[src/rtl/mc_ctrl.sv]
`default_nettype none
// ============================================================================
//  Module   : mc_ctrl
//  Purpose  : Multi-cycle control unit for the MIPS-subset CPU. A Moore FSM
//             that decodes the latched instruction, drives the ALU op code and
//             operand selects, and sequences the IR, memory, register-file
//             and PC write enables. beq is resolved from the ALU zero flag.
//  Revision : 1.0 - initial release
// ----------------------------------------------------------------------------
//  Ports
//    clk        in   1  system clock, rising edge
//    rst        in   1  asynchronous active-high reset
//    opcode     in   6  IR[31:26], meaningful from DECODE onward
//    funct      in   6  IR[5:0]
//    zero       in   1  ALU zero flag
//    mem_ready  in   1  memory access completes this cycle
//    aluop      out  4  ALU operation
//    alusrca    out  1  ALU A select (0 PC, 1 reg A)
//    alusrcb    out  3  ALU B select
//    ir_we      out  1  instruction register load
//    mem_rd     out  1  memory read request
//    mem_wr     out  1  memory write request
//    iord       out  1  memory address select (0 PC, 1 ALUOut)
//    reg_we     out  1  register-file write
//    regdst     out  1  destination select (0 rt, 1 rd)
//    memtoreg   out  1  writeback select (0 ALUOut, 1 MDR)
//    pc_we      out  1  PC write
//    pcsrc      out  2  PC source select
//    err        out  1  sticky illegal-instruction flag
//    state      out  4  current FSM state (debug)
// ============================================================================
module mc_ctrl #(
    parameter logic RESET_ERR = 1'b0
) (
    input  logic       clk,
    input  logic       rst,
    input  logic [5:0] opcode,
    input  logic [5:0] funct,
    input  logic       zero,
    input  logic       mem_ready,
    output logic [3:0] aluop,
    output logic       alusrca,
    output logic [2:0] alusrcb,
    output logic       ir_we,
    output logic       mem_rd,
    output logic       mem_wr,
    output logic       iord,
    output logic       reg_we,
    output logic       regdst,
    output logic       memtoreg,
    output logic       pc_we,
    output logic [1:0] pcsrc,
    output logic       err,
    output logic [3:0] state
);

    // ------------------------------------------------------------------
    // Opcode / funct encodings
    // ------------------------------------------------------------------
    localparam logic [5:0] c_OP_RTYPE = 6'h00;
    localparam logic [5:0] c_OP_J     = 6'h02;
    localparam logic [5:0] c_OP_BEQ   = 6'h04;
    localparam logic [5:0] c_OP_ADDI  = 6'h08;
    localparam logic [5:0] c_OP_ORI   = 6'h0D;
    localparam logic [5:0] c_OP_LUI   = 6'h0F;
    localparam logic [5:0] c_OP_LW    = 6'h23;
    localparam logic [5:0] c_OP_SW    = 6'h2B;

    localparam logic [5:0] c_FN_ADD   = 6'h20;
    localparam logic [5:0] c_FN_SUB   = 6'h22;
    localparam logic [5:0] c_FN_AND   = 6'h24;
    localparam logic [5:0] c_FN_OR    = 6'h25;
    localparam logic [5:0] c_FN_XOR   = 6'h26;

    // ALU operation codes
    localparam logic [3:0] c_ALU_ADD  = 4'b0000;
    localparam logic [3:0] c_ALU_SUB  = 4'b0100;
    localparam logic [3:0] c_ALU_AND  = 4'b0001;
    localparam logic [3:0] c_ALU_OR   = 4'b0101;
    localparam logic [3:0] c_ALU_XOR  = 4'b0010;
    localparam logic [3:0] c_ALU_PASB = 4'b0110;

    // ALU B operand selects
    localparam logic [2:0] c_B_REG    = 3'b000;
    localparam logic [2:0] c_B_FOUR   = 3'b001;
    localparam logic [2:0] c_B_SEXT   = 3'b010;
    localparam logic [2:0] c_B_SEXT2  = 3'b011;
    localparam logic [2:0] c_B_ZEXT   = 3'b100;
    localparam logic [2:0] c_B_UPPER  = 3'b101;

    // PC source selects
    localparam logic [1:0] c_PC_ALU    = 2'b00;
    localparam logic [1:0] c_PC_ALUOUT = 2'b01;
    localparam logic [1:0] c_PC_JUMP   = 2'b10;

    // ------------------------------------------------------------------
    // State encoding; codes 12-15 are never targeted but are recovered
    // from by the default arm below.
    // ------------------------------------------------------------------
    typedef enum logic [3:0] {
        S_FETCH  = 4'd0,
        S_DECODE = 4'd1,
        S_MEMADR = 4'd2,
        S_MEMRD  = 4'd3,
        S_MEMWB  = 4'd4,
        S_MEMWR  = 4'd5,
        S_EXEC_R = 4'd6,
        S_RWB    = 4'd7,
        S_BRANCH = 4'd8,
        S_EXEC_I = 4'd9,
        S_IWB    = 4'd10,
        S_JUMP   = 4'd11
    } state_t;

    state_t state_q;
    state_t state_d;
    logic   err_q;
    logic   err_d;

    // ------------------------------------------------------------------
    // State and sticky error registers
    // ------------------------------------------------------------------
    always_ff @(posedge clk or posedge rst) begin
        if (rst) begin
            state_q <= S_FETCH;
            err_q   <= RESET_ERR;
        end else begin
            state_q <= state_d;
            err_q   <= err_d;
        end
    end

    assign state = state_q;
    assign err   = err_q;

    // ------------------------------------------------------------------
    // Next-state and output decode
    // ------------------------------------------------------------------
    always_comb begin
        state_d  = S_FETCH;
        err_d    = err_q;
        aluop    = c_ALU_ADD;
        alusrca  = 1'b0;
        alusrcb  = c_B_REG;
        ir_we    = 1'b0;
        mem_rd   = 1'b0;
        mem_wr   = 1'b0;
        iord     = 1'b0;
        reg_we   = 1'b0;
        regdst   = 1'b0;
        memtoreg = 1'b0;
        pc_we    = 1'b0;
        pcsrc    = c_PC_ALU;

        case (state_q)
            S_FETCH: begin
                // PC+4 is computed every cycle but only committed (together
                // with the IR load) once memory delivers the instruction.
                mem_rd  = 1'b1;
                alusrcb = c_B_FOUR;
                ir_we   = mem_ready;
                pc_we   = mem_ready;
                state_d = mem_ready ? S_DECODE : S_FETCH;
            end

            S_DECODE: begin
                // Precompute the branch target into ALUOut speculatively.
                alusrcb = c_B_SEXT2;
                case (opcode)
                    c_OP_LW, c_OP_SW:            state_d = S_MEMADR;
                    c_OP_RTYPE:                  state_d = S_EXEC_R;
                    c_OP_BEQ:                    state_d = S_BRANCH;
                    c_OP_ADDI, c_OP_ORI, c_OP_LUI: state_d = S_EXEC_I;
                    c_OP_J:                      state_d = S_JUMP;
                    default: begin
                        state_d = S_FETCH;
                        err_d   = 1'b1;
                    end
                endcase
            end

            S_MEMADR: begin
                alusrca = 1'b1;
                alusrcb = c_B_SEXT;
                if (opcode == c_OP_LW) begin
                    state_d = S_MEMRD;
                end else if (opcode == c_OP_SW) begin
                    state_d = S_MEMWR;
                end else begin
                    state_d = S_FETCH;
                end
            end

            S_MEMRD: begin
                mem_rd  = 1'b1;
                iord    = 1'b1;
                state_d = mem_ready ? S_MEMWB : S_MEMRD;
            end

            S_MEMWB: begin
                reg_we   = 1'b1;
                memtoreg = 1'b1;
            end

            S_MEMWR: begin
                mem_wr  = 1'b1;
                iord    = 1'b1;
                state_d = mem_ready ? S_FETCH : S_MEMWR;
            end

            S_EXEC_R: begin
                alusrca = 1'b1;
                alusrcb = c_B_REG;
                state_d = S_RWB;
                case (funct)
                    c_FN_ADD: aluop = c_ALU_ADD;
                    c_FN_SUB: aluop = c_ALU_SUB;
                    c_FN_AND: aluop = c_ALU_AND;
                    c_FN_OR:  aluop = c_ALU_OR;
                    c_FN_XOR: aluop = c_ALU_XOR;
                    default: begin
                        // Unsupported funct: abandon the instruction so
                        // nothing is written back.
                        aluop   = c_ALU_ADD;
                        err_d   = 1'b1;
                        state_d = S_FETCH;
                    end
                endcase
            end

            S_RWB: begin
                reg_we = 1'b1;
                regdst = 1'b1;
            end

            S_BRANCH: begin
                // Compare rs and rt by subtraction; take the target held in
                // ALUOut only if they are equal.
                alusrca = 1'b1;
                alusrcb = c_B_REG;
                aluop   = c_ALU_SUB;
                pcsrc   = c_PC_ALUOUT;
                pc_we   = zero;
            end

            S_EXEC_I: begin
                alusrca = 1'b1;
                state_d = S_IWB;
                case (opcode)
                    c_OP_ORI: begin
                        alusrcb = c_B_ZEXT;
                        aluop   = c_ALU_OR;
                    end
                    c_OP_LUI: begin
                        alusrcb = c_B_UPPER;
                        aluop   = c_ALU_PASB;
                    end
                    default: begin
                        alusrcb = c_B_SEXT;
                        aluop   = c_ALU_ADD;
                    end
                endcase
            end

            S_IWB: begin
                reg_we = 1'b1;
            end

            S_JUMP: begin
                pcsrc = c_PC_JUMP;
                pc_we = 1'b1;
            end

            default: begin
                // Unreachable codes: all outputs stay at their defaults.
                state_d = S_FETCH;
            end
        endcase
    end

endmodule
`default_nettype wire

[config.mk]
export PLATFORM = asap7
export DESIGN_NAME = mc_ctrl
export DESIGN_NICKNAME = d
export VERILOG_FILES = /design/src/rtl/mc_ctrl.sv
export SDC_FILE = /design/constraint.sdc
export NUM_CORES = 1
export LEC_CHECK = 0
export BUFFER_PORTS_ARGS = -buffer_cell BUFx2_ASAP7_75t_R
export CAP_MARGIN = 20
export CORE_ASPECT_RATIO = 1.5
export CORE_MARGIN = 1.5
export CORE_UTILIZATION = 49
export CORNER = WC
export DETAILED_ROUTE_END_ITERATION = 6
export PLACE_DENSITY = 0.81
export SKIP_LAST_GASP = 1
export SLEW_MARGIN = 20
export SYNTH_ARGS = -nofsm -noshare
export SYNTH_HDL_FRONTEND = slang
export SYNTH_SLANG_ARGS = --single-unit
[constraint.sdc]
# times in ps, capacitances in fF
create_clock -name clk -period 460 [get_ports clk]
set_input_delay 46 -clock clk [delete_from_list [all_inputs] [get_ports clk]]
set_output_delay 46 -clock clk [all_outputs]
set_load 1 [all_outputs]
==> results of run 1 <==
-- layout by cell type (no fill, tap or decap), types with 2 or more instances in the layout --
master	instances
AND2x2	8
OR3x1	3
AND4x1	7
AO32x1	4
OA211x2	4
OR4x1	5
TIEHIx1	5
INVx2	3
AO221x1	2
AND5x1	3
DFFASRHQNx1	5
INVx1	13
AO21x1	4
OR2x2	4
BUFx2	44
NAND2x1	5
AND3x1	10
NOR2x1	2
-- area by class of cell --
type / instances / area (um^2)
fillers: 156 / 8.31
multi-input cells: 74 / 8.00
repair buffers: 42 / 3.15
flip-flops and latches: 5 / 1.90
well taps: 44 / 1.28
inverters: 17 / 0.860
clock buffers: 4 / 0.292
tie cells: 6 / 0.262
-- kinds of logic after synthesis --
| family | count (synthesis) | synth area share (%) |
|---|---|---|
| buffers and inverters | 30 | 18.5 |
| XOR/XNOR | 1 | 1.31 |
| AND/OR/NAND/NOR | 53 | 43.8 |
| flip-flops | 5 | 15.5 |
| other | 2 | 0.713 |
| AO/OA/AOI/OAI | 20 | 20.2 |
-- layer usage --
layer / up-vias / wire, um / GRT usage (%)
M1: 458 / - / -
M2: 576 / 92 / 9.98
M3: 85 / 148 / 11.7
M4: 12 / 42 / 2.91
M5: 0 / 8 / 1.62
M6: 0 / 0 / 0
M7: - / 0 / 0
-- timing repair --
item / CTS / global route
hold buffers: 0 / 0
setup buffers: 0 / 2
setup endpoints to repair: 0 / 1
-- path summary, 6_finish.rpt --
path | start | end | slack [ps] | cells after the start
setup reg to reg | state[1] | err | 72 | 5
min in group clk | funct[2] | err | 78 | 4
hold / removal | rst | state[1] | 7 | 2
hold reg to reg | err | err | 108 | 2
max in group asynchronous | rst | err | 436 | 2
setup / recovery | state[1] | aluop[1] | 14 | 4
-- sequential cells by signal (all words and copies together) (netlist names) --
name   count
err        1
state      4
-- per-stage QoR --
stage                     util, %  total power, mW  hold slack (ps)  instances
after floorplan                 -           0.0281             33.5        115
after global placement       63.3           0.0338             61.8        186
after detailed placement     63.3           0.0340             62.3        186
after CTS                    64.5           0.0443             7.21        190
after global routing         65.5           0.0474             7.29        192
final                        65.5           0.0458             6.53        192
-- power by group through the flow --
stage                     registers [mW]  clock network, mW  logic (mW)
after detailed placement          0.0100                  0      0.0239
after CTS                        0.00990             0.0105      0.0240
after floorplan                  0.00871                  0      0.0194
after global placement            0.0100                  0      0.0238
final                            0.00852             0.0104      0.0268
after global routing             0.00856             0.0108      0.0280
-- worst reg2reg max path, stage by stage, from the launching register on --
cell,delay (ps)
DFFASRHQNx1,109
BUFx2,79
NAND2x1,35
OR3x2,69
NOR3x1,21
AO221x1,44
==> impl_metrics.yaml, run 1 <==
timing:
  finalHoldViolations: 0
  tightest_slew_ps: 103
  timing.fmax_mhz: 2240
  setup_viol_count_final: 0
  period_share_pct: 97.0
  finalSetupTns_ps: 0
  clock-skew-final_ps: 2.25
  rsz0062_at_grt: "no"
  fin_ws_ps: 13.9
  maxSlewHeadroom_pct: 67.8
  finalCriticalPeriod_ps: 446
  finalMaxSlewViolations: 0
logic_synthesis:
  synth_flop_cell: "DFFASRHQNx1"
  synth_cell_type_count: 36
  synthCells: 111
  synth_top_area_share_pct: 15.5
  yosysTopAreaCell: "DFFASRHQNx1"
  yosysWarnings: 1
  synth_most_common_cell: "INVx1"
  yosysSeqAreaShare_pct: 15.5
  ys_top_cells_by_area: "DFFASRHQNx1 (15%), AND3x1 (7.1%), AND4x1 (5.8%)"
  synth.avg_cell_area_um2: 0.110
  syn_area_um2: 12.3
  async_flop_share_pct: 100
  ys_ff_latch: 5
  synth_commonest_cells: "INVx1 (13), AND3x1 (10), AND2x2 (8)"
pwr:
  p_int_mw: 0.0282
  seqPwrFrac_pct: 18.6
  ir_worst_vdd_mv: 1.76
  combPwrFrac_pct: 58.6
  p_sw_share_pct: 38.0
  p_leak_nw: 199
  powerDensity_nw_per_um2: 2910
  switchingPower_mw: 0.0174
  clkPwrFrac_pct: 22.8
floorplanning:
  rows: 22
  die_area_um2: 64.6
  start_util_pct: 51.0
  core_um2: 24.1
  pin_count: 39
  die_x_um: 7.08
  fp.dieH_um: 9.13
clock_tree:
  clock_latency_ps: 50
  cts_buffers: 3
  cts-resized-gates: 0
  cts_root_buf: "BUFx2"
  cts_tree: "done"
  cts_max_path_buffers: 2
  cts_sinks: 5
  cts_max_level: 1
  clk_pin_slew_worst_paths_ps: 17
detailed_routing:
  dr_total_vias: 1131
  drt_iter0_drc: 42
  drc: 0
  drtAntennaViolNets: 0
  firstDrtPassIters: 3
  wl_um: 291
  wl_per_cell_um: 1.52
  via_per_inst: 5.89
global_routing:
  grt_pass1_vias: 1100
  grt.total_usage_pct: 5.42
  grt_max_degree: 18
  overflow: 0
  grt_first_pass_wirelength_um: 483
cells_and_area:
  synthToLayoutAreaGrowth_pct: 28.4
  drive_gt1_share_pct: 49.3
  fin_area_um2: 15.7
  nets: 165
  diodes: 0
setup_path:
  worst-setup-path-type: "register to primary output"
  critical-path-max-stage-delay_ps: 109
  path_buf_inv: 2
  path_cells: "BUFx2 -> AND4x1 -> AO32x1 -> BUFx2"
  cp-start-kind: "register"
  worst_setup_path_end_kind: "primary output"
  path_delay_family: "buffers and inverters"
  worstPathRequired_ps: 414
  slowest_stage: "DFFASRHQNx1"
  crit_fanout: 17
  critical_path_arrival_ps: 400
  critPathMostFrequentCell: "BUFx2"
placement:
  pre_cts_slack_ps: 68.0
  numPortBuffers: 37
  hpwl_um: 255
  dpl_cell_area_um2: 15.2
  gp_congestion: 0.537
hold_path:
  min_path_type: "primary input to asynchronous set/reset pin"
run_status:
  status: "complete, no violations"
job:
  cap_violations: 0
Note: power is estimated with default switching activity, not from simulation.
==> run 2, diff against run 1 <==
==> constraint.sdc (replaced) <==
# times in ps, capacitances in fF
create_clock -name clk -period 460 [get_ports clk]
set_input_delay 46 -clock clk [delete_from_list [all_inputs] [get_ports clk]]
set_output_delay 46 -clock clk [all_outputs]
set_load 5 [all_outputs]
==> run 2 against run 1 <==
  * Setup slack better by 0.98 ps
  * Maximum frequency up 0.22%
  * Die area unchanged
  * Hold slack worse by 0.11 ps
  * Global-route usage up 0.19 points
  * Critical endpoint is now pc_we
  * Highest routed layer unchanged
  * Sequential power about the same
  * Combinational power up 25%
==> impl_metrics.yaml, run 2 (synthesis gave the netlist of run 1 again) <==
run_status:
  status: "complete, no violations"
setup_path:
  cp-start-kind: "register"
  path_cells: "BUFx3 -> AND4x1 -> AO21x1 -> OR2x2 -> BUFx2"
  path_depth: 5
  critical_path_arrival_ps: 399
  path_delay_family: "flip-flops"
  r2r_slack_ps: 82
  worst-setup-path-type: "register to primary output"
  crit_start: "state[1]"
  r2r-start: "state[1]"
  critical-path-max-stage-delay_ps: 110
  worstPathRequired_ps: 414
  worst_setup_path_end_kind: "primary output"
  slowest_stage: "DFFASRHQNx1"
  crit_fanout: 17
  worstRegToRegCells: 5
  path_buf_inv: 2
floorplanning:
  rows: 22
  fp.dieH_um: 9.13
  die_x_um: 7.08
  pin_count: 39
  core_um2: 24.1
  start_util_pct: 51.0
  die_area_um2: 64.6
detailed_routing:
  dr_total_vias: 1141
  drt_iter0_drc: 44
  m4WireLength_um: 37
  via_per_inst: 5.85
  wl_m2_um: 98
  dr_wl_m3_um: 161
  wl_um: 308
  firstDrtPassIters: 4
  wl_per_cell_um: 1.58
  drtAntennaViolNets: 0
  drc: 0
timing:
  clock-skew-final_ps: 2.49
  tightest_slew_ps: 124
  finalCriticalPeriod_ps: 445
  period_share_pct: 96.8
  fin_ws_ps: 14.8
  maxSlewHeadroom_pct: 61.2
  finalHoldViolations: 0
  timing.fmax_mhz: 2250
  finalSetupTns_ps: 0
  setup_viol_count_final: 0
  rsz0062_at_grt: "no"
  finalMaxSlewViolations: 0
pwr:
  ir_worst_vdd_mv: 1.59
  powerDensity_nw_per_um2: 3300
  clkPwrFrac_pct: 20.2
  p_int_mw: 0.0288
  seqPwrFrac_pct: 16.2
  p_leak_nw: 204
  combPwrFrac_pct: 63.6
  switchingPower_mw: 0.0237
  p_sw_share_pct: 44.9
cells_and_area:
  drive_gt1_share_pct: 50.3
  fin_area_um2: 16.0
  final_common_cell: "BUFx2"
  largest_reg_flops: 4
  diodes: 0
  layout_common_cells: "BUFx2 (46), INVx1 (13), AND3x1 (10), AND2x2 (8), AND4x1 (7)"
  nets: 168
  synthToLayoutAreaGrowth_pct: 30.3
clock_tree:
  cts_sinks: 5
  cts_tree: "done"
  cts_buffers: 3
  cts_max_level: 1
  cts_max_path_buffers: 2
  clk_pin_slew_worst_paths_ps: 18
  clock_latency_ps: 52
  cts_root_buf: "BUFx2"
global_routing:
  grt.total_usage_pct: 5.61
  grt_pass1_vias: 1091
  grt_first_pass_wirelength_um: 489
  grt_max_degree: 18
  overflow: 0
placement:
  numPortBuffers: 37
  pre_cts_slack_ps: 67.4
  dpl_cell_area_um2: 15.3
  hpwl_um: 267
  gp_congestion: 0.554
hold_path:
  min_path_type: "primary input to asynchronous set/reset pin"
job:
  cap_violations: 0
==> run 2: worst paths after layout <==
kind	endpoint
max	pc_we
min	state[2]
max reg2reg	state[3]
min reg2reg	err
max in group asynchronous	state[3]
min in group clk	err
==> run 2: through the flow <==
| step | utilization (%) | hold WS, ps | instances | power, mW |
|---|---|---|---|---|
| 4_1_cts | 64.8 | 6.56 | 191 | 0.0510 |
| 6_report | 66.4 | 6.42 | 195 | 0.0527 |
| 2_1_floorplan | - | 33.5 | 115 | 0.0339 |
| 5_1_grt | 66.4 | 7.11 | 195 | 0.0543 |
| 3_5_place_dp | 63.6 | 63.6 | 187 | 0.0404 |
| 3_3_place_gp | 63.6 | 63.0 | 187 | 0.0401 |
==> run 2: routing by layer <==
metal	share of wire, %	GRT usage [%]	vias up
M7	0	0	-
M2	32	10.7	572
M4	12	1.68	14
M5	3.6	2.18	0
M3	52	12.3	91
M6	0	0	0
M1	-	-	464
==> run 2: layout make-up <==
class,instances,area [um^2]
multi-input cells,74,8.00
well taps,44,1.28
tie cells,6,0.262
flip-flops and latches,5,1.90
clock buffers,4,0.292
inverters,17,0.860
repair buffers,45,3.38
fillers,159,8.08
==> run 2: repair_timing <==
action                     in CTS  in global routing
resized for setup               0                  0
setup buffers                   0                  4
hold buffers                    0                  0
setup endpoints to repair       0                  2
==> run 2: power by group through the flow <==
stage	registers, mW	logic [mW]	clock network (mW)
2_1_floorplan	0.00871	0.0252	0
3_3_place_gp	0.00984	0.0302	0
3_5_place_dp	0.00987	0.0305	0
4_1_cts	0.00975	0.0306	0.0107
5_1_grt	0.00858	0.0347	0.0110
6_report	0.00855	0.0335	0.0106
==> run 3, diff against run 2 <==
--- a/config.mk
+++ b/config.mk
@@ -12,6 +12,7 @@
 export CORE_UTILIZATION = 49
 export CORNER = WC
 export DETAILED_ROUTE_END_ITERATION = 6
+export GPL_TIMING_DRIVEN = 0
 export PLACE_DENSITY = 0.81
 export SKIP_LAST_GASP = 1
 export SLEW_MARGIN = 20
==> run 3 against run 2 <==
  * Core utilization increased by 4.2 points
  * Via count grew 4.2%
  * First-iteration DRC count up 36%
==> impl_metrics.yaml, run 3 (synthesis gave the netlist of run 1 again) <==
cells_and_area:
  layout_common_cells: "BUFx2 (49), INVx1 (13), AND3x1 (10), AND2x2 (8), AND4x1 (6)"
  final_common_cell: "BUFx2"
  nets: 177
  synthToLayoutAreaGrowth_pct: 38.6
  diodes: 0
  fin_area_um2: 17.0
  drive_gt1_share_pct: 53.8
  n_fill_cell: 151
  largest_reg_flops: 4
setup_path:
  r2r-start: "state[2]"
  worst-setup-path-type: "register to primary output"
  path_buf_inv: 4
  path_depth: 7
  slowest_stage: "DFFASRHQNx1"
  path_delay_family: "buffers and inverters"
  cp-start-kind: "register"
  worstRegToRegCells: 5
  crit_start: "state[1]"
  crit_fanout: 9
  critPathMostFrequentCell: "BUFx3"
  worst_setup_path_end_kind: "primary output"
  path_cells: "BUFx12 -> INVx6 -> AND4x2 -> AND3x1 -> AO32x1 -> BUFx3 -> BUFx3"
  critical-path-max-stage-delay_ps: 92
  worstPathRequired_ps: 414
  critical_path_arrival_ps: 407
timing:
  timing.fmax_mhz: 2210
  finalHoldViolations: 0
  hold_ws_ps: 6.85
  clock-skew-final_ps: 2.54
  rsz0062_at_grt: "yes"
  tightest_slew_ps: 68.7
  maxSlewHeadroom_pct: 78.5
  finalCriticalPeriod_ps: 453
  period_share_pct: 98.4
  setup_viol_count_final: 0
  finalMaxSlewViolations: 0
detailed_routing:
  drtAntennaViolNets: 0
  wl_per_cell_um: 1.53
  firstDrtPassIters: 3
  drc: 0
  dr_total_vias: 1189
  drt_iter0_drc: 60
  wl_um: 312
  via_per_inst: 5.83
floorplanning:
  start_util_pct: 51.0
  pin_count: 39
  die_area_um2: 64.6
  rows: 22
  die_x_um: 7.08
  fp.dieH_um: 9.13
  core_um2: 24.1
clock_tree:
  clock_latency_ps: 51
  cts_max_path_buffers: 2
  postCtsHoldBufs: 0
  cts_buffers: 3
  cts_tree: "done"
  clk_pin_slew_worst_paths_ps: 17
  cts_sinks: 5
  cts_root_buf: "BUFx2"
  cts_max_level: 1
pwr:
  powerDensity_nw_per_um2: 3150
  p_leak_nw: 238
  seqPwrFrac_pct: 15.4
  combPwrFrac_pct: 65.1
  clkPwrFrac_pct: 19.4
  switchingPower_mw: 0.0236
  p_sw_share_pct: 44.1
  ir_worst_vdd_mv: 1.77
  p_int_mw: 0.0297
  power_mw: 0.0535
placement:
  numPortBuffers: 36
  dpl_cell_area_um2: 16.3
  hpwl_um: 272
  gp_congestion: 0.539
run_status:
  status: "complete, no violations"
global_routing:
  grt_max_degree: 11
  grt_first_pass_wirelength_um: 513
  overflow: 0
  grt_pass1_vias: 1173
  grt.total_usage_pct: 5.81
job:
  cap_violations: 0
hold_path:
  min_path_type: "primary input to asynchronous set/reset pin"
==> run 3: area by class of cell <==
| class | count | area [um^2] | share of cell area (%) |
|---|---|---|---|
| Tap cell | 44 | 1.28 | 7.55 |
| Inverter | 17 | 0.860 | 5.06 |
| Buffer | 13 | 1.39 | 8.15 |
| Tie cell | 6 | 0.262 | 1.54 |
| Sequential cell | 5 | 1.90 | 11.1 |
| Multi-Input combinational cell | 74 | 8.02 | 47.2 |
| Timing Repair Buffer | 41 | 3.00 | 17.7 |
| Clock buffer | 4 | 0.292 | 1.72 |
==> run 3: power groups by stage <==
stage / clock network, mW / logic, mW / registers (mW)
finish: 0.0104 / 0.0349 / 0.00826
global route: 0.0109 / 0.0362 / 0.00828
CTS: 0.0105 / 0.0348 / 0.00825
detailed placement: 0 / 0.0334 / 0.00882
global placement: 0 / 0.0330 / 0.00878
floorplan: 0 / 0.0252 / 0.00871
==> run 3: stage by stage <==
stage	cells	setup slack, ps	TNS [ps]	util [%]
2_1_floorplan	115	87.8	0	-
3_3_place_gp	195	48.8	0	67.9
3_5_place_dp	195	45.1	0	67.9
4_1_cts	203	3.73	0	70.4
5_1_grt	204	-3.37	-3.37	70.7
6_report	204	7.50	0	70.7
==> run 3: what timing repair did <==
action,CTS,global route
pin swaps,0,2
setup endpoints to repair,1,2
gates resized for setup,3,0
setup buffers,4,1
==> run 3: layer usage <==
layer  wire (um)  track usage, %  vias up
M5            11            2.00        0
M7             0               0        -
M2           101            10.8      622
M6             0               0        0
M1             -               -      482
M4            33            1.94       16
M3           165            13.1       69
==> run 3: path summary, 6_finish.rpt <==
| check | endpoint | slack [ps] |
|---|---|---|
| min in group clk | err | 78 |
| worst max register to register | state[3] | 101 |
| worst min register to register | err | 108 |
| max in group asynchronous | state[1] | 434 |
| worst min-delay path | state[2] | 7 |
| worst max-delay path | aluop[1] | 7 |
==> run 3: worst register-to-register path: cells and delay by family (launching register included) <==
| kind | cells | stage delay [ps] |
|---|---|---|
| AOI/OAI and AO/OA | 1 | 37 |
| and+or+nand+nor | 3 | 133 |
| buffers and inverters | 1 | 53 |
| DFF | 1 | 105 |
